This run uses the IHP SG13G2 PDK with a modified .lib file. The gates' delay, capacitance and power values were changed, so the results differ from those of the original IHP SG13G2. The other PDK files (.lef, .gds, wire RC) are unchanged.

===== config.mk =====
export PLATFORM = ihp-sg13g2
export DESIGN_NAME = fetch_sequencer
export DESIGN_NICKNAME = d
export VERILOG_FILES = /design/src/rtl/fetch_sequencer.sv
export SDC_FILE = /design/constraint.sdc
export NUM_CORES = 1
export LEC_CHECK = 0
export BUFFER_PORTS_ARGS = -buffer_cell sg13g2_buf_4
export CAP_MARGIN = 10
export CORE_UTILIZATION = 48
export DETAILED_ROUTE_END_ITERATION = 7
export LIB_FILES = /design/modified/sg13g2_stdcell_typ_1p20V_25C.lib
export PLACE_DENSITY = 0.8
export SLEW_MARGIN = 15
export SYNTH_ARGS = -nofsm -noshare
export SYNTH_HDL_FRONTEND = slang
export SYNTH_SLANG_ARGS = --single-unit

===== constraint.sdc =====
create_clock -name clk -period 1 [get_ports clk]
set_input_delay 0.1 -clock clk [delete_from_list [all_inputs] [get_ports clk]]
set_output_delay 0.1 -clock clk [all_outputs]
set_load 0.02 [all_outputs]

===== src/rtl/fetch_sequencer.sv =====
// fetch_sequencer: PC, ROM fetch handshake, fetch/execute phase and C/Z flags for the 4-bit CPU
// Ports:
//   clk, rst_n            clock, asynchronous active-low reset
//   en                    run enable; low holds in FETCH without requesting
//   rom_req/rom_addr      ROM read request and address (the PC)
//   rom_valid/rom_data    ROM response; rom_data = {opcode, operand}
//   i, operand            registered instruction fields
//   phase                 0 = fetch, 1 = execute
//   inc_pc, load_pc,
//   pc_load_val           decoder PC controls (load beats increment)
//   load_flag, alu_c,
//   alu_z                 decoder flag capture from the ALU
//   C, Z                  registered carry and zero flags
module fetch_sequencer #(
   parameter int              PC_W   = 12,
   parameter logic [PC_W-1:0] RST_PC = '0
) (
   input  logic            clk,
   input  logic            rst_n,
   input  logic            en,
   output logic            rom_req,
   output logic [PC_W-1:0] rom_addr,
   input  logic            rom_valid,
   input  logic [7:0]      rom_data,
   output logic [3:0]      i,
   output logic [3:0]      operand,
   output logic            phase,
   input  logic            inc_pc,
   input  logic            load_pc,
   input  logic [PC_W-1:0] pc_load_val,
   input  logic            load_flag,
   input  logic            alu_c,
   input  logic            alu_z,
   output logic            C,
   output logic            Z
);
   typedef enum logic {FETCH = 1'b0, EXEC = 1'b1} state_t;
   state_t          state;
   logic [PC_W-1:0] pc;
   assign phase    = state;
   assign rom_addr = pc;
   // rst_n gates the request so it reads 0 while reset is held, even with en high
   assign rom_req  = rst_n && en && state == FETCH;
   always_ff @(posedge clk or negedge rst_n) begin
      if (!rst_n) begin
         state   <= FETCH;
         pc      <= RST_PC;
         i       <= '0;
         operand <= '0;
         C       <= 1'b0;
         Z       <= 1'b0;
      end else if (state == FETCH) begin
         if (en && rom_valid) begin
            {i, operand} <= rom_data;
            state        <= EXEC;
            pc           <= inc_pc ? pc + 1'b1 : pc;
         end
      end else begin
         pc    <= load_pc ? pc_load_val : inc_pc ? pc + 1'b1 : pc;
         C     <= load_flag ? alu_c : C;
         Z     <= load_flag ? alu_z : Z;
         state <= FETCH;
      end
   end
endmodule


===== ihp-sg13g2_excerpts/config.mk =====
# From ihp-sg13g2/config.mk (excerpt)
# The design's config.mk overrides what is set with ?=.
export DONT_USE_CELLS += \
sg13g2_lgcp_1 \
sg13g2_sighold \
sg13g2_slgcp_1 \
sg13g2_dfrbp_2
export CORE_MARGIN ?= 17.5
export PLACE_DENSITY ?= 0.65
export MIN_ROUTING_LAYER    ?= Metal2
export MAX_ROUTING_LAYER    ?= Metal5

===== ihp-sg13g2_excerpts/tech.lef =====
# From ihp-sg13g2/lef/sg13g2_tech.lef (excerpt)
LAYER Metal1
  TYPE ROUTING ;
  DIRECTION HORIZONTAL ;
  PITCH 0.42 ;
  WIDTH 0.16 ;
END Metal1
LAYER Metal2
  TYPE ROUTING ;
  DIRECTION VERTICAL ;
  PITCH 0.48 ;
  WIDTH 0.20 ;
END Metal2
LAYER Metal3
  TYPE ROUTING ;
  DIRECTION HORIZONTAL ;
  PITCH 0.42 ;
  WIDTH 0.20 ;
END Metal3
LAYER Metal4
  TYPE ROUTING ;
  DIRECTION VERTICAL ;
  PITCH 0.48 ;
  WIDTH 0.20 ;
END Metal4
LAYER Metal5
  TYPE ROUTING ;
  DIRECTION HORIZONTAL ;
  PITCH 0.42 ;
  WIDTH 0.20 ;
END Metal5
# From ihp-sg13g2/lef/sg13g2_stdcell.lef (excerpt)
SITE CoreSite
  CLASS CORE ;
  SIZE 0.48 BY 3.78 ;
END CoreSite

===== ihp-sg13g2_excerpts/setRC.tcl =====
# From ihp-sg13g2/setRC.tcl (excerpt)
# kohm/um and pF/um, for estimates until the routed wires are extracted.
set_layer_rc -layer Metal2 -resistance 2.53519E-03 -capacitance 1.69121E-04
set_layer_rc -layer Metal3 -resistance 1.54329E-03 -capacitance 1.82832E-04
set_layer_rc -layer Metal4 -resistance 6.31424E-04 -capacitance 1.66454E-04
set_layer_rc -layer Metal5 -resistance 6.84051E-04 -capacitance 8.57431E-05
set_wire_rc -signal -resistance 2.07259E-03 -capacitance 1.73072E-04
set_wire_rc -clock -resistance 2.48603E-03 -capacitance 1.44812E-04

===== ihp-sg13g2_excerpts/modified/cells.lib =====
/* modified .lib: these are not the original PDK's values */
/* An excerpt, not the whole library; the values are the modified ones that the flow read. It holds,
   for a selection of cell families, the type with the most instances after synthesis of run 1. Some
   cells of the worst setup path after layout of run 1 are included. Delay tables are given for some
   arcs of that path, cut to the rows and columns near its slews and loads. The other tables are
   samples, cut to their first index points. Other cells, attributes and tables are omitted. */
/* /design/modified/sg13g2_stdcell_typ_1p20V_25C.lib (modified) */
library (sg13g2_stdcell_typ_1p20V_25C) {
  delay_model : table_lookup;
  capacitive_load_unit (1,pf);
  leakage_power_unit : "1pW";
  time_unit : "1ns";
  voltage_unit : "1V";
  nom_voltage : 1.2;
  power_lut_template (POWER_7x7ds1) {
    variable_1 : input_transition_time;
    variable_2 : total_output_net_capacitance;
  }
  lu_table_template (TIMING_DELAY_7x7ds1) {
    variable_1 : input_net_transition;
    variable_2 : total_output_net_capacitance;
  }
  power_lut_template (passive_POWER_7x1ds1) {
    variable_1 : input_transition_time;
  }
  cell (sg13g2_a221oi_1) {
    area : 14.5152;
    cell_leakage_power : 205.213;
    pin (Y) {
      direction : "output";
      function : "!((A1*A2)+(B1*B2)+C1)";
      max_capacitance : 0.3;
      timing () {
        related_pin : "A1";
        timing_sense : negative_unate;
        timing_type : combinational;
        cell_rise (TIMING_DELAY_7x7ds1) {
          index_1 ("0.0186, 0.0966");
          index_2 ("0.001, 0.0234");
          values ( \
            "0.0800925, 0.230513", \
            "0.101353, 0.25335" \
          );
        }
      }
    }
    pin (A1) {
      direction : "input";
      capacitance : 0.00243257;
    }
    pin (A2) {
      direction : "input";
      capacitance : 0.00246203;
    }
    pin (B1) {
      direction : "input";
      capacitance : 0.00239811;
    }
    pin (B2) {
      direction : "input";
      capacitance : 0.00247688;
    }
    pin (C1) {
      direction : "input";
      capacitance : 0.00234184;
    }
  }
  cell (sg13g2_and2_1) {
    area : 9.072;
    cell_leakage_power : 225.68;
    pin (X) {
      direction : "output";
      function : "(A*B)";
      max_capacitance : 0.3;
      timing () {
        related_pin : "A";
        timing_sense : positive_unate;
        timing_type : combinational;
        cell_rise (TIMING_DELAY_7x7ds1) {
          index_1 ("0.0186, 0.0966");
          index_2 ("0.001, 0.0234, 0.039");
          values ( \
            "0.0483972, 0.0986099, 0.130513", \
            "0.0718957, 0.122819, 0.154667" \
          );
        }
      }
    }
    pin (A) {
      direction : "input";
      capacitance : 0.0020849;
    }
    pin (B) {
      direction : "input";
      capacitance : 0.00207962;
    }
  }
  cell (sg13g2_buf_1) {
    area : 7.2576;
    cell_leakage_power : 177.61;
    pin (X) {
      direction : "output";
      function : "A";
      max_capacitance : 0.3;
      timing () {
        related_pin : "A";
        timing_sense : positive_unate;
        timing_type : combinational;
        cell_rise (TIMING_DELAY_7x7ds1) {
          index_1 ("0.0186, 0.0966");
          index_2 ("0.001, 0.0234");
          values ( \
            "0.0457248, 0.10609", \
            "0.0763364, 0.13729" \
          );
        }
      }
    }
    pin (A) {
      direction : "input";
      capacitance : 0.00181071;
    }
  }
  cell (sg13g2_dfrbpq_1) {
    area : 48.9888;
    cell_leakage_power : 592.199;
    pin (Q) {
      direction : "output";
      function : "IQ";
      max_capacitance : 0.3;
      timing () {
        related_pin : "CLK";
        timing_sense : non_unate;
        timing_type : rising_edge;
        cell_rise (TIMING_DELAY_7x7ds1) {
          index_1 ("0.0186, 0.0966, 0.174");
          index_2 ("0.001, 0.0234, 0.039");
          values ( \
            "0.146933, 0.208263, 0.24898", \
            "0.18225, 0.24412, 0.284946", \
            "0.206379, 0.268135, 0.308951" \
          );
        }
      }
    }
    pin (CLK) {
      direction : "input";
      capacitance : 0.00271429;
      internal_power () {
        rise_power (passive_POWER_7x1ds1) {
          index_1 ("0.0186, 0.0966");
          values ( \
            "0.00883744, 0.0085284" \
          );
        }
      }
    }
    pin (D) {
      direction : "input";
      capacitance : 0.00139123;
    }
    pin (RESET_B) {
      direction : "input";
      capacitance : 0.00498493;
    }
    ff (IQ,IQN) {
      clear : "RESET_B'";
      clocked_on : "CLK";
      next_state : "D";
    }
  }
  cell (sg13g2_inv_1) {
    area : 5.4432;
    cell_leakage_power : 100.175;
    pin (Y) {
      direction : "output";
      function : "!(A)";
      max_capacitance : 0.3;
      timing () {
        related_pin : "A";
        timing_sense : negative_unate;
        timing_type : combinational;
        cell_rise (TIMING_DELAY_7x7ds1) {
          index_1 ("0.0186, 0.0966, 0.174");
          index_2 ("0.001, 0.0234, 0.039");
          values ( \
            "0.0203591, 0.0840479, 0.126856", \
            "0.0394351, 0.126105, 0.170619", \
            "0.0489647, 0.15942, 0.209125" \
          );
        }
      }
    }
    pin (A) {
      direction : "input";
      capacitance : 0.00232263;
    }
  }
  cell (sg13g2_mux2_1) {
    area : 18.144;
    cell_leakage_power : 497.605;
    pin (X) {
      direction : "output";
      function : "(!S*A0)+(S*A1)";
      max_capacitance : 0.3;
      timing () {
        related_pin : "A0";
        timing_sense : positive_unate;
        timing_type : combinational;
        cell_rise (TIMING_DELAY_7x7ds1) {
          index_1 ("0.0186, 0.0966");
          index_2 ("0.001, 0.0234");
          values ( \
            "0.0902045, 0.170837", \
            "0.130753, 0.211765" \
          );
        }
      }
      internal_power () {
        related_pin : "S";
        rise_power (POWER_7x7ds1) {
          index_1 ("0.0186, 0.0966, 0.174");
          index_2 ("0.001, 0.0234");
          values ( \
            "0.00780602, 0.00813334", \
            "0.00772747, 0.00803819", \
            "0.00770064, 0.00795047" \
          );
        }
      }
    }
    pin (A0) {
      direction : "input";
      capacitance : 0.00211322;
    }
    pin (A1) {
      direction : "input";
      capacitance : 0.0021923;
    }
    pin (S) {
      direction : "input";
      capacitance : 0.00383824;
    }
  }
  cell (sg13g2_nand2_1) {
    area : 7.2576;
    cell_leakage_power : 90.9951;
    pin (Y) {
      direction : "output";
      function : "!(A*B)";
      max_capacitance : 0.3;
      internal_power () {
        related_pin : "B";
        rise_power (POWER_7x7ds1) {
          index_1 ("0.0186, 0.0966, 0.174");
          index_2 ("0.001, 0.0234, 0.039");
          values ( \
            "0.00180306, 0.00193944, 0.00191662", \
            "0.00166205, 0.00181361, 0.00181841", \
            "0.00176959, 0.00175661, 0.00179091" \
          );
        }
      }
    }
    pin (A) {
      direction : "input";
      capacitance : 0.00236646;
    }
    pin (B) {
      direction : "input";
      capacitance : 0.00244206;
    }
  }
  cell (sg13g2_nand3_1) {
    area : 9.072;
    pin (Y) {
      direction : "output";
      function : "!(A*B*C)";
      max_capacitance : 0.3;
      timing () {
        related_pin : "A";
        timing_sense : negative_unate;
        timing_type : combinational;
        cell_rise (TIMING_DELAY_7x7ds1) {
          index_1 ("0.0186, 0.0966, 0.174");
          index_2 ("0.001, 0.0234");
          values ( \
            "0.0199825, 0.069722", \
            "0.0384495, 0.103247", \
            "0.0476131, 0.129888" \
          );
        }
      }
    }
    pin (A) {
      direction : "input";
      capacitance : 0.00236141;
    }
    pin (B) {
      direction : "input";
      capacitance : 0.00246778;
    }
    pin (C) {
      direction : "input";
      capacitance : 0.00244292;
    }
  }
  cell (sg13g2_nand4_1) {
    area : 10.8864;
    pin (Y) {
      direction : "output";
      function : "!(A*B*C*D)";
      max_capacitance : 0.3;
      timing () {
        related_pin : "B";
        timing_sense : negative_unate;
        timing_type : combinational;
        cell_fall (TIMING_DELAY_7x7ds1) {
          index_1 ("0.0186, 0.0966");
          index_2 ("0.001, 0.0234, 0.039");
          values ( \
            "0.0555541, 0.194374, 0.289795", \
            "0.0757415, 0.219356, 0.315244" \
          );
        }
      }
    }
    pin (A) {
      direction : "input";
      capacitance : 0.00235424;
    }
    pin (B) {
      direction : "input";
      capacitance : 0.00246848;
    }
    pin (C) {
      direction : "input";
      capacitance : 0.00248384;
    }
    pin (D) {
      direction : "input";
      capacitance : 0.00245946;
    }
  }
  cell (sg13g2_nor2_1) {
    area : 7.2576;
    cell_leakage_power : 94.5328;
    pin (Y) {
      direction : "output";
      function : "!(A+B)";
      max_capacitance : 0.3;
      timing () {
        related_pin : "A";
        timing_sense : negative_unate;
        timing_type : combinational;
        cell_rise (TIMING_DELAY_7x7ds1) {
          index_1 ("0.0186, 0.0966, 0.174");
          index_2 ("0.001, 0.0234, 0.039");
          values ( \
            "0.0373336, 0.153896, 0.233799", \
            "0.0583934, 0.181596, 0.261768", \
            "0.0698365, 0.205764, 0.286959" \
          );
        }
      }
    }
    pin (A) {
      direction : "input";
      capacitance : 0.00246295;
    }
    pin (B) {
      direction : "input";
      capacitance : 0.00236444;
    }
  }
  cell (sg13g2_o21ai_1) {
    area : 9.072;
    cell_leakage_power : 143.103;
    pin (Y) {
      direction : "output";
      function : "!((A1+A2)*B1)";
      max_capacitance : 0.3;
      timing () {
        related_pin : "A1";
        timing_sense : negative_unate;
        timing_type : combinational;
        cell_rise (TIMING_DELAY_7x7ds1) {
          index_1 ("0.0186, 0.0966");
          index_2 ("0.001, 0.0234");
          values ( \
            "0.078873, 0.26388", \
            "0.112511, 0.302118" \
          );
        }
      }
    }
    pin (A1) {
      direction : "input";
      capacitance : 0.0023938;
    }
    pin (A2) {
      direction : "input";
      capacitance : 0.00237183;
    }
    pin (B1) {
      direction : "input";
      capacitance : 0.00227884;
    }
  }
  cell (sg13g2_or2_1) {
    area : 9.072;
    pin (X) {
      direction : "output";
      function : "(A+B)";
      max_capacitance : 0.3;
      timing () {
        related_pin : "B";
        timing_sense : positive_unate;
        timing_type : combinational;
        cell_fall (TIMING_DELAY_7x7ds1) {
          index_1 ("0.0186, 0.0966, 0.174");
          index_2 ("0.001, 0.0234");
          values ( \
            "0.0989187, 0.173414", \
            "0.135674, 0.211164", \
            "0.161742, 0.238975" \
          );
        }
      }
    }
    pin (A) {
      direction : "input";
      capacitance : 0.00266625;
    }
    pin (B) {
      direction : "input";
      capacitance : 0.00248089;
    }
  }
  cell (sg13g2_or4_1) {
    area : 14.5152;
    cell_leakage_power : 137.761;
    pin (X) {
      direction : "output";
      function : "(A+B+C+D)";
      max_capacitance : 0.3;
      timing () {
        related_pin : "B";
        timing_sense : positive_unate;
        timing_type : combinational;
        cell_fall (TIMING_DELAY_7x7ds1) {
          index_1 ("0.0186, 0.0966");
          index_2 ("0.001, 0.0234, 0.039");
          values ( \
            "0.208524, 0.308497, 0.355919", \
            "0.239029, 0.339182, 0.386813" \
          );
        }
      }
    }
    pin (A) {
      direction : "input";
      capacitance : 0.00279488;
    }
    pin (B) {
      direction : "input";
      capacitance : 0.00269692;
    }
    pin (C) {
      direction : "input";
      capacitance : 0.00266154;
    }
    pin (D) {
      direction : "input";
      capacitance : 0.00257287;
    }
  }
  cell (sg13g2_xnor2_1) {
    area : 14.5152;
    cell_leakage_power : 200.61;
    pin (Y) {
      direction : "output";
      function : "!(A^B)";
      max_capacitance : 0.3;
      timing () {
        related_pin : "A";
        timing_sense : non_unate;
        timing_type : combinational;
        cell_rise (TIMING_DELAY_7x7ds1) {
          index_1 ("0.0186, 0.0966, 0.174");
          index_2 ("0.001, 0.0234");
          values ( \
            "0.0527642, 0.180823", \
            "0.0794797, 0.212026", \
            "0.0960758, 0.238976" \
          );
        }
      }
    }
    pin (A) {
      direction : "input";
      capacitance : 0.00562179;
    }
    pin (B) {
      direction : "input";
      capacitance : 0.00508831;
    }
  }
}

(results with the modified .lib)
# [Use of the excerpt's cells after synthesis of run 1]
[synth_cells_by_type] cell="dfrbpq_1" n=23 total_area_um2=1126.7
[synth_cells_by_type] cell="nand2_1" n=13 total_area_um2=94.3
[synth_cells_by_type] cell="mux2_1" n=10 total_area_um2=181.4
[synth_cells_by_type] cell="o21ai_1" n=10 total_area_um2=90.7
[synth_cells_by_type] cell="nor2_1" n=7 total_area_um2=50.8
[synth_cells_by_type] cell="nand3_1" n=6 total_area_um2=54.4
[synth_cells_by_type] cell="inv_1" n=6 total_area_um2=32.7
[synth_cells_by_type] cell="and2_1" n=5 total_area_um2=45.4
[synth_cells_by_type] cell="xnor2_1" n=4 total_area_um2=58.1
[synth_cells_by_type] cell="a221oi_1" n=3 total_area_um2=43.5
[synth_cells_by_type] cell="or4_1" n=2 total_area_um2=29.0
[synth_cells_by_type] cell="nand4_1" n=2 total_area_um2=21.8
[synth_cells_by_type] cell="buf_1" n=2 total_area_um2=14.5
[synth_cells_by_type] cell="or2_1" n=1 total_area_um2=9.1
[synth_cells_by_type] cell="types not in the excerpt (9)" n=18 total_area_um2=192.3
[synth_cells_by_type] cell="total" n=112 total_area_um2=2044.8

# [Worst setup path after layout of run 1, arc by arc]
# With extracted wires. A load is pins plus wire; the timer also models wire resistance, so a delay can differ from the table's value at that load.
[layout_path_start] path_kind="register to register" launch_clk_at_ns=0.1786
[layout_arcs] cell="dfrbpq_1" arc="CLK->Q" edges="rise->rise" input_wire_delay_ns=0.0000 in_slew_ns=0.0668 fanout=4 load_pF=0.0210 arc_delay_ns=0.2238
[layout_arcs] cell="nand4_1" arc="B->Y" edges="rise->fall" input_wire_delay_ns=0.0001 in_slew_ns=0.0871 fanout=3 load_pF=0.0126 arc_delay_ns=0.1471
[layout_arcs] cell="or2_1" arc="B->X" edges="fall->fall" input_wire_delay_ns=0.0001 in_slew_ns=0.1338 fanout=5 load_pF=0.0172 arc_delay_ns=0.2035
[layout_arcs] cell="or4_1" arc="B->X" edges="fall->fall" input_wire_delay_ns=0.0002 in_slew_ns=0.0820 fanout=1 load_pF=0.0038 arc_delay_ns=0.2458
[layout_arcs] cell="nand3_1" arc="A->Y" edges="fall->rise" input_wire_delay_ns=0.0000 in_slew_ns=0.0505 fanout=1 load_pF=0.0029 arc_delay_ns=0.0322
[layout_path_end] arrival_time_ns=1.0314 required_time_ns=1.0728 slack_ns=0.0414

(results with the modified .lib)
==> metrics list, run 1 <==
- Leading post-synthesis cells by cell area: dfrbpq_1 55%, mux2_1 8.9%, nand2_1 4.6%
- The tree is rooted in a buf_2.
- Number of vias after detailed routing: 1028
- CTS H-tree depth: 2
- Final critical-path required period: 0.959 ns
- Number of placed cells counting well taps: 170
- Tightest Hold Check Type: primary input to flop
- After floorplanning, the core was sized to cover 3920 µm².
- Top-count cell post-synth: dfrbpq_1
- Number of max-cap violations: 0
- Syn Area/Cell: 18.3 µm²
- CTS sink cnt: 23
- Clock tree from TritonCTS: built
* Utilization after layout: 74.7%
- Pins over their fanout limit: 0
* Pre-antenna DRT Iters: 4
- Count of fill cells added during filler insertion: 157
- The path with the worst hold slack has its endpoint at rom_addr[4].
- The worst hold path passes through 3 cells.
- Wire length of the first global-routing pass: 7080 µm
- Clock buffer count from CTS: 5
* Grt ovf: 0
- Global routing consumed, on the Metal4 layer, 0% of the routing resources.
* Half-perimeter wire length after detailed placement: roughly 3800 µm
* Metal2 track demand over resource in global routing: 16.6%
- The worst register-to-register path begins at rom_addr[1].
* CP Cell Sequence: nand4_1, or2_1, or4_1, nand3_1
* Setup slack, reg-to-reg: between 0.04 and 0.05 ns
- The final hold violation count came to 0.
- Data arrives at the worst endpoint at 1.03 ns.
- Worst max-slew margin expressed relative to the limit: 91.4%
- Entering global routing, the biggest net connects 9 pins.
- Well-tap cell count: 0
* Share of the clock period used by the worst path: 95.9%
* Post-detailed-route wirelength per cell: 25.8 µm
- Counting flops and latches in the post-synthesis netlist gives 23.
* Critical Path Slowest Stage Cell: or4_1
- Summing the sequential cell areas from Yosys gives a little under three fifths of the chip area.
- Reg clk slew, reported paths: 0.07 ns
- Most used DFF post-synth: dfrbpq_1
* Largest clock skew in the final design: 0.00773 ns
- At the worst endpoint, the required time is 1.07 ns.
- Dividing the detail-routed via count by the number of cells gives around 5.7.
* Max-slew violation count: 0
* Post-layout nets: 209
- The synthesized design spends more area on one cell type than any other, namely dfrbpq_1.
- Insertion delay to the later sink of the worst-skew pair: approximately 0.18 ns
- Across the VDD grid, the largest voltage drop is ~9600 µV.
- After global routing, the most crowded layer is Metal2.
- Total wire length after detailed routing: 4620 µm
* Std-Cell Rows: 16
* CP max stage delay: 0.25 ns
- Total of warnings raised by yosys: 1
* Final Non-Filler Cells: 179
- The flow ran to the end, and the final reports show no timing, DRC or antenna violations.
- The die is ~100 µm wide.
* Final ANT Viol Nets: 0
* Post-cts repair resize count: 0
- Leak pwr: 107 nW
- At the pin with the least slew margin, the transition time is 0.215 ns.
* Post-Synthesis Cell Area: 2040 µm²
- CP Max Fanout: 5
- Maximum clock path buffer count: 2
- Post-route DRC: 0
- After technology mapping, the gate count stands at 112.
- In the synthesized netlist, the cells that appear most often are 23 x dfrbpq_1, 13 x nand2_1, 10 x mux2_1, 10 x o21ai_1, 7 x nor2_1.
* Total die area: 10100 µm²
* Number of global-route vias before repair: approximately 1000
- The worst register-to-register path has a depth of 4.
* Bufs and invs on worst path: 0
- The number of antenna diodes in the final layout is 0.
* Placer's final routability congestion estimate: between 0.5 and 0.6
- For this run, global-route usage on Metal3 was measured as between 10% and 20%.
- Starting utilization of the core area: 52.2%
- Setup violations remaining at the end of the flow were counted as 0.
- Start point of the worst min-delay path: pc_load_val[4]
* Post-Synthesis Net Count: roughly 140
- Top Family by Delay on Critical Path: simple AND/OR/NAND/NOR gates
- STA classifies the critical path endpoint as a flop.
- For this block, the initial DRC count from the detailed router was 29.
* Count of cell types in the netlist: 23
* Startpoint type of the worst setup path: flop
* Worst R2R End: rom_addr[9]
- Critical path type: flop to flop
- In this run the tool buffered the top-level ports with 52 buffer cells.
* Top cell type's share of synthesized area: 55.1%
* Power density normalized to cell area: 709 nW/µm²
- DIE HEIGHT: 100 µm
- 53 I/O pins were placed.
- Compared with the post-synthesis result, the final layout area differs by 43.1%.
- Setup repair after global routing missed its margin: yes
- The post-route netlist has 33.0% of its cells at a drive strength greater than 1.
- Static timing analysis puts the maximum clock frequency at 1040 MHz.
* Power after layout: about 2.1 mW
* Initial antenna violation count: 0
* Overall Global Routing Usage: about 6.6%
==> sequential cells by signal, indices dropped and copies added (netlist names) <==
register	cells
rom_addr	12
C	1
i	4
phase	1
Z	1
operand	4
==> where the power goes <==
group | internal (mW) | switching, mW | total, mW
clock network | 0.0668 | 0.194 | 0.261
registers | 1.19 | 0.116 | 1.30
logic | 0.213 | 0.296 | 0.510
total | 1.47 | 0.606 | 2.07
==> routing by layer <==
metal	part of all wire [%]	wire length [µm]
Metal5	0.15	7
Metal4	1.0	48
Metal3	47	2190
Metal2	51	2380
==> layout by cell type, fill, tap and decap left out, drive strengths merged, types with 3 or more instances in the layout <==
cell / synthesis / routed
a21oi: 3 / 3
a221oi: 3 / 3
and2: 5 / 5
buf: 2 / 69
dfrbpq: 23 / 23
inv: 6 / 6
mux2: 10 / 10
nand2: 13 / 13
nand3: 6 / 6
nor2: 7 / 7
nor3: 5 / 5
o21ai: 10 / 10
xnor2: 4 / 4
==> final cells by class <==
class	count	area [µm²]	share of cell area, %
inverters	6	32.7	1.12
repair buffers	63	836	28.6
multi-input cells	81	871	29.8
clock buffers	6	59.9	2.05
flip-flops and latches	23	1130	38.5
==> worst min-delay path: stages <==
cell     delay, ns
buf_4         0.05
nand2_1       0.02
o21ai_1       0.04
==> worst max-delay path by stage <==
stage | startpoint | cells past startpoint | endpoint | slack [ns]
after floorplan | rom_addr[1] | 4 | rom_addr[9] | 0.07
after detailed placement | rom_addr[1] | 4 | rom_addr[9] | 0.02
after global placement | rom_addr[1] | 4 | rom_addr[9] | 0.09
after global routing | rom_addr[5] | 4 | rom_addr[11] | -0.01
final | rom_addr[1] | 4 | rom_addr[9] | 0.04
after CTS | rom_addr[1] | 4 | rom_addr[9] | 0.008
==> cell families after synthesis <==
logic type | Yosys count | synth area share [%]
buffers and inverters | 8 | 2.31
AOI/OAI and AO/OA | 19 | 9.58
and+or+nand+nor | 46 | 19.9
xor gates and xnor gates | 6 | 4.26
DFF | 23 | 55.1
muxes | 10 | 8.87
==> through the flow <==
| stage | hold WS (ns) | area, µm² | worst slack, ns | TNS [ns] |
|---|---|---|---|---|
| floorplan | 0.190 | 2040 | 0.0739 | 0 |
| global placement | 0.248 | 2840 | 0.0871 | 0 |
| detailed placement | 0.252 | 2840 | 0.0196 | 0 |
| CTS | 0.0571 | 2920 | 0.00794 | 0 |
| global route | 0.0448 | 2930 | -0.0127 | -0.0127 |
| finish | 0.0589 | 2930 | 0.0414 | 0 |
==> repair_timing <==
action,CTS,global route
setup buffers,2,1
pin swaps,1,2
hold buffers,0,0
endpoints found under the setup margin,2,4
Note: power is estimated with default switching activity, not from simulation.
==> run 2, diff against run 1 <==
Settings changed: CORE_UTILIZATION 48 to 40, HOLD_SLACK_MARGIN set to 0.1, PLACE_DENSITY 0.8 to 0.69.
(results with the modified .lib)
==> metrics list, run 2 (synthesized netlist as in run 1, its figures left out) <==
* Flip-flop count of the largest register, all copies and words added: 12 (unchanged)
* Worst Max-Slew Pin Slew: 0.213 ns (-0.00190 ns)
* Cell repeated most along the worst path: nand3_1
* Starting utilization of the core area: 42.3% (-9.9 points)
* Reg clk slew, reported paths: 0.04 ns (-0.03 ns)
* Data arrival time of the critical path: 0.97 ns (-0.06 ns)
- The via count of the first global-routing pass came to 1120 (+6.9%).
- Vias/cell: 5.69 (-0.95%)
- The die extent in y came to 107 µm (+6.2%).
- The count of maximum capacitance violations was 0 (unchanged).
- CP Data Required Time: 1.06 ns (about the same)
- Category of the worst setup path capture point: flop
* Well-tap cell count: 0 (unchanged)
- Worst IR Drop VDD: 13000 µV (+36%)
- The core region area came to 4830 µm² (+23%).
* Clock buffer count from CTS: 5 (unchanged)
- Power after layout: 2.12 mW (+2.1%)
- CTS H-tree depth: 2 (unchanged)
- Share of total power consumed by net switching: 28.0% (-1.2 points)
* Setup repair after global routing missed its margin: no
- I/O Buffers: 52 (unchanged)
- The number of design rule violations left after detail routing was 0 (unchanged).
- The worst hold path belongs to the class primary input to async pin.
- Number of placed cells counting well taps: 171 (+0.59%)
- The number of max-fanout violations in the final report was 0 (unchanged).
- Worst hold-check slack: 0.109 ns (+0.0498 ns)
- CP Cell Sequence: nand3_1, or2_2, or4_1, nand3_1
- The global router's overall resource usage is 5.68% (-0.94 points).
- On the critical path, the stage with the largest delay is an instance of or4_1.
- Compared with the post-synthesis result, the final layout area differs by 51.5%.
* Pre-antenna DRT Iters: 4 (unchanged)
* I/O pins: 53 (unchanged)
* Total setup violations reported at the end of the flow: 0 (unchanged)
- Maximum clock path buffer count: 2 (unchanged)
* Highest-count cells in the layout ignoring fill and taps: 58 x buf_4, 23 x dfrbpq_1, 13 x nand2_1
- CP Max Fanout: 6 (+1)
* Clock tree from TritonCTS: built
- The logic gate share of total power was 24.7% (about the same).
- The floorplan die area was 11300 µm² (+13%).
- Placer's final routability congestion estimate: 0.522 (-0.17%)
- The layout cell share with drive strength beyond 1 came to 32.3% (-0.70 points).
- The violation count after the first detailed-route iteration came to 36 (+24%).
- The count of antenna-violating nets left after detailed routing is 0 (unchanged).
- CTS sink cnt: 23 (unchanged)
- CP max stage delay: 0.24 ns (about the same)
- The leftover overflow at the end of global routing came to 0 (unchanged).
- The global-route wire length before repair came to 7000 µm (-1.1%).
- Final TNS setup: 0 ns (unchanged)
* Post-detailed-route wirelength per cell: 24.2 µm (-6.3%)
- Root Driver: buf_4
- Most common library cell in the layout ignoring fill and taps: buf_4
- The number of diodes added for antenna fixing was 0 (unchanged).
- The clock network fraction of design power was 13.8% (+1.2 points).
* Final critical-path required period: 0.907 ns (-0.0520 ns)
- The internal power of the cells was 1.52 mW (+3.8%).
- Die Span X: 107 µm (+6.2%)
- Leak pwr: 151 nW (+42%)
* Total wire length after detailed routing: 4500 µm (-2.6%)
- Number of vias after detailed routing: 1058 (+2.9%)
* Largest clock skew in the final design: 0.00424 ns (-0.00350 ns)
- Sequential share of power: 61.4% (-1.4 points)
- Startpoint type of the worst setup path: flop
* Hold Violations, Final: 0 (unchanged)
* Result of the run: complete, no violations
- Post-layout nets: 216 (+3.3%)
- The top achievable clock speed came to 1100 MHz (+5.7%).
- The critical path is of the flop to flop type.
* Half-perimeter wire length after detailed placement: 3650 µm (-3.5%)
- Final Non-Filler Cells: 186 (+3.9%)
- The post-route clock period utilization is 90.7% (-5.2 points).
- The net switching component of the power is 0.593 mW (-2.2%).
- Worst max-slew margin expressed relative to the limit: 91.5% (about the same)
- The largest net degree at the start of global routing was 9 (unchanged).
* Count of buffers added by post-CTS timing repair for setup: 0 (-2)
- Max-slew violation count: 0 (unchanged)
- Insertion delay to the later sink of the worst-skew pair: 0.17 ns (about the same)
* Initial antenna violation count: 0 (unchanged)
- Std-Cell Rows: 18 (+2)
- The power density over the cells came to 684 nW/µm² (-3.5%).
[run 2: layer usage]
layer	share of wire (%)	vias to the layer above	global-route usage, %	routed length [µm]
Metal5	0	-	0	0
Metal4	0.82	0	0	37
Metal3	50	10	10.1	2250
Metal2	49	487	12.9	2210
Metal1	-	561	-	-
[run 2: final cells by class]
| cell class | count | area (µm²) |
|---|---|---|
| fillers | 244 | 1740 |
| flip-flops and latches | 23 | 1130 |
| repair buffers | 70 | 967 |
| multi-input cells | 81 | 884 |
| clock buffers | 6 | 87.1 |
| inverters | 6 | 32.7 |
[run 2: power groups by stage]
| stage | clock (mW) | sequential (mW) | combinational, mW |
|---|---|---|---|
| 2_1_floorplan | 0 | 1.41 | 0.149 |
| 3_3_place_gp | 0 | 1.30 | 0.515 |
| 3_5_place_dp | 0 | 1.31 | 0.511 |
| 4_1_cts | 0.304 | 1.30 | 0.529 |
| 5_1_grt | 0.334 | 1.32 | 0.579 |
| 6_report | 0.293 | 1.30 | 0.523 |
[run 2: timing repair]
item / CTS / global route
hold buffers: 9 / 0
setup endpoints to repair: 0 / 3
endpoints found under the hold margin: 9 / 0
gates resized for setup: 0 / 2
[run 2: path summary, 6_finish.rpt]
kind	slack, ns	end	start	depth (start not counted)
worst max-delay path	0.09	rom_addr[8]	rom_addr[3]	4
worst min-delay path	0.11	rom_addr[10]	rst_n	1
worst max register to register	0.09	rom_addr[8]	rom_addr[3]	4
worst min register to register	0.28	rom_addr[11]	rom_addr[11]	2
max in group asynchronous	0.62	rom_addr[1]	rst_n	2
min in group clk	0.11	rom_addr[7]	pc_load_val[7]	3
[run 2: metrics by stage]
stage | setup WS (ns) | instance area [µm²] | util [%]
floorplan | 0.0739 | 2040 | -
global placement | 0.118 | 2850 | 59.0
detailed placement | 0.0579 | 2850 | 59.0
CTS | 0.0426 | 3080 | 63.8
global route | 0.00331 | 3100 | 64.1
finish | 0.0934 | 3100 | 64.1
[run 2: critical path, delay by kind of cell, from the launching register on]
kind	cells	cell delay, ns
flip-flops	1	0.20
AND/OR/NAND/NOR	4	0.60
==> run 3, diff against run 2 <==
Settings changed: REMOVE_ABC_BUFFERS set to 1.
(results with the modified .lib)
==> metrics list, run 3 (synthesized netlist as in run 1, its figures left out) <==
- Critical path type: flop to flop
* Overall Global Routing Usage: 6.44% (+0.76 points)
* Highest-count cells in the layout ignoring fill and taps: 58 x buf_4, 23 x dfrbpq_1, 13 x nand2_1
* Max-slew violation count: 0 (unchanged)
- Std-Cell Rows: 18 (unchanged)
- The via density per instance is 5.51 (-3.1%).
- The HPWL after detailed placement was 3900 µm (+7.0%).
- The number of design rule violations left after detail routing was 0 (unchanged).
- The setup skew after layout is 0.00341 ns (-0.000824 ns).
- Layout area overhead: 54.7%
- Count of buffers added by post-CTS timing repair for setup: 0 (unchanged)
- CP max stage delay: 0.24 ns (about the same)
* Category of the worst setup path capture point: flop
* Number of inserted diodes: 0 (unchanged)
- Data arrival time of the critical path: 0.99 ns (+0.02 ns)
- The count of antenna-violating nets left after detailed routing was 0 (unchanged).
* Result of the run: complete, no violations
* Well-tap cell count: 0 (unchanged)
* Fmax: 1080 MHz (-1.7%)
- Standard cell core area: 4830 µm² (unchanged)
- Die Span X: 107 µm (unchanged)
- Number of design-rule violations left by the first detailed-router iteration: 40 (+11%)
* Startpoint type of the worst setup path: flop
- CTS H-tree depth: 2 (unchanged)
* Wire length of the first global-routing pass: 7520 µm (+7.4%)
- The required time at the endpoint of the critical path is 1.06 ns (about the same).
- Final TNS setup: 0 ns (unchanged)
- The static power due to leakage came to 151 nW (-0.44%).
- Routed length on Metal3: 1890 µm (-16%)
* Share of the clock period used by the worst path: 92.2% (+1.6 points)
- The power density over the cells came to 678 nW/µm² (-0.83%).
- Maximum clock path buffer count: 2 (unchanged)
- The via count of the first global-routing pass came to 1105 (-1.3%).
* Hold Violations, Final: 0 (unchanged)
* I/O pins: 53 (unchanged)
- Sum of Metal4 wire segment lengths after detailed routing: 68 µm (+84%)
* Total die area: 11300 µm² (unchanged)
- The first-pass iteration count of the detailed router came to 4 (unchanged).
* Worst max-slew margin expressed relative to the limit: 91.7% (+0.21 points)
* Final critical-path required period: 0.922 ns (+0.0157 ns)
* Non-Filler Cell Area, Final: 3160 µm² (+2.1%)
* Pin count of the biggest net entering global routing: 9 (unchanged)
- The count of buffers from port buffering was 52 (unchanged).
- Counting stages on the worst path, the most repeated cell is nand3_1.
- The library cell used most frequently in the layout, excluding fill and tap cells, is buf_4.
- Power after layout: 2.14 mW (+1.3%)
- Total setup violations reported at the end of the flow: 0 (unchanged)
- The actual transition at the worst max-transition pin was 0.208 ns (-0.00537 ns).
* Initial antenna violation count: 0 (unchanged)
* Number of vias after detailed routing: 1053 (-0.47%)
- The highest fanout seen on the critical path is 6 (unchanged).
- The sum of routed wire length over all layers was 4800 µm (+6.6%).
- Tightest Hold Check Type: primary input to async pin
- Post-detailed-route wirelength per cell: 25.1 µm (+3.8%)
- The number of nets in the finished design is 221 (+2.3%).
- CTS sink cnt: 23 (unchanged)
* Bufs and invs on worst path: 0 (unchanged)
* Pins over their fanout limit: 0 (unchanged)
- Reg clk slew, reported paths: 0.04 ns (about the same)
- Wire length on Metal2: 2840 µm (+28%)
* Insertion delay to the later sink of the worst-skew pair: 0.17 ns (about the same)
- Worst IR Drop VDD: 4160 µV (-68%)
* DIE HEIGHT: 107 µm (unchanged)
* Smallest setup slack after layout: 0.0777 ns (-0.0157 ns)
- Flip-flop count of the largest register, all copies and words added: 12 (unchanged)
* Number of max-cap violations: 0 (unchanged)
- The instance area at placement is 2870 µm² (+0.57%).
- The largest individual stage delay along the critical path comes from the cell or4_1.
- Count of fill cells added during filler insertion: 236 (-3.3%)
- Area occupied by multi-input gates: 884 µm² (unchanged)
- Among cell families on the critical path, the largest total delay comes from simple AND/OR/NAND/NOR gates.
- CP Cell Sequence: nand3_1, or2_2, or4_1, nand3_1
* Area taken by flip-flops and latches: 1130 µm² (unchanged)
- The number of CTS-inserted buffers was 5 (unchanged).
* Placer's final routability congestion estimate: 0.509 (-2.6%)
* Share of cells above drive strength 1: 31.9% (-0.32 points)
- DP Worst Slack: 0.0988 ns (+0.0409 ns)
- Utilization after layout: 65.4% (+1.4 points)
- The initial cell density of the core is 42.3% (unchanged).
* Grt ovf: 0 (unchanged)
- Setup repair after global routing missed its margin: no
- In this run the clock root is driven by a buf_4.
* Clock tree from TritonCTS: built
## run 3: cell count changes in the layout (fill, tap and decap cells not counted), sizes merged
cell	before	now
buf	67	69
dlygate4sd3	9	12
## run 3: metrics by stage
| step | std cells | hold slack [ns] |
|---|---|---|
| 2_1_floorplan | 110 | 0.190 |
| 3_3_place_gp | 173 | 0.248 |
| 3_5_place_dp | 173 | 0.251 |
| 4_1_cts | 190 | 0.101 |
| 5_1_grt | 191 | 0.106 |
| 6_report | 191 | 0.115 |
## run 3: final timing paths
path / depth (start not counted) / start / endpoint / slack, ns
setup / recovery: 4 / rom_addr[4] / rom_addr[8] / 0.08
hold / removal: 1 / rst_n / rom_addr[11] / 0.11
setup reg to reg: 4 / rom_addr[4] / rom_addr[8] / 0.08
hold reg to reg: 2 / rom_addr[11] / rom_addr[11] / 0.28
max in group asynchronous: 2 / rst_n / C / 0.65
min in group clk: 2 / rom_data[7] / i[3] / 0.12
## run 3: per-layer routing
| metal | GRT usage, % | vias up | part of all wire (%) |
|---|---|---|---|
| Metal3 | 8.86 | 16 | 39 |
| Metal2 | 18.1 | 462 | 59 |
| Metal5 | 0 | - | 0 |
| Metal4 | 0 | 0 | 1.4 |
| Metal1 | - | 575 | - |
## run 3: cell type report
cell class              instances  share of cell area [%]
flip-flops and latches         23                    35.6
clock buffers                   6                    2.75
inverters                       6                    1.03
repair buffers                 75                    32.6
multi-input cells              81                    27.9
## run 3: report_power, final
group	total, mW	switching (mW)	internal (mW)
combinational	0.544	0.316	0.228
clock	0.300	0.192	0.108
sequential	1.30	0.106	1.19
## run 3: worst reg2reg max path, stage delays in order, from the launching register on
cell	delay (ns)
dfrbpq_1	0.20
nand3_1	0.12
or2_2	0.22
or4_1	0.24
nand3_1	0.03
## run 3: repair_timing
action / CTS / global route
gates resized for setup: 0 / 2
endpoints found under the setup margin: 0 / 1
hold buffers: 11 / 1
hold endpoints to repair: 11 / 1
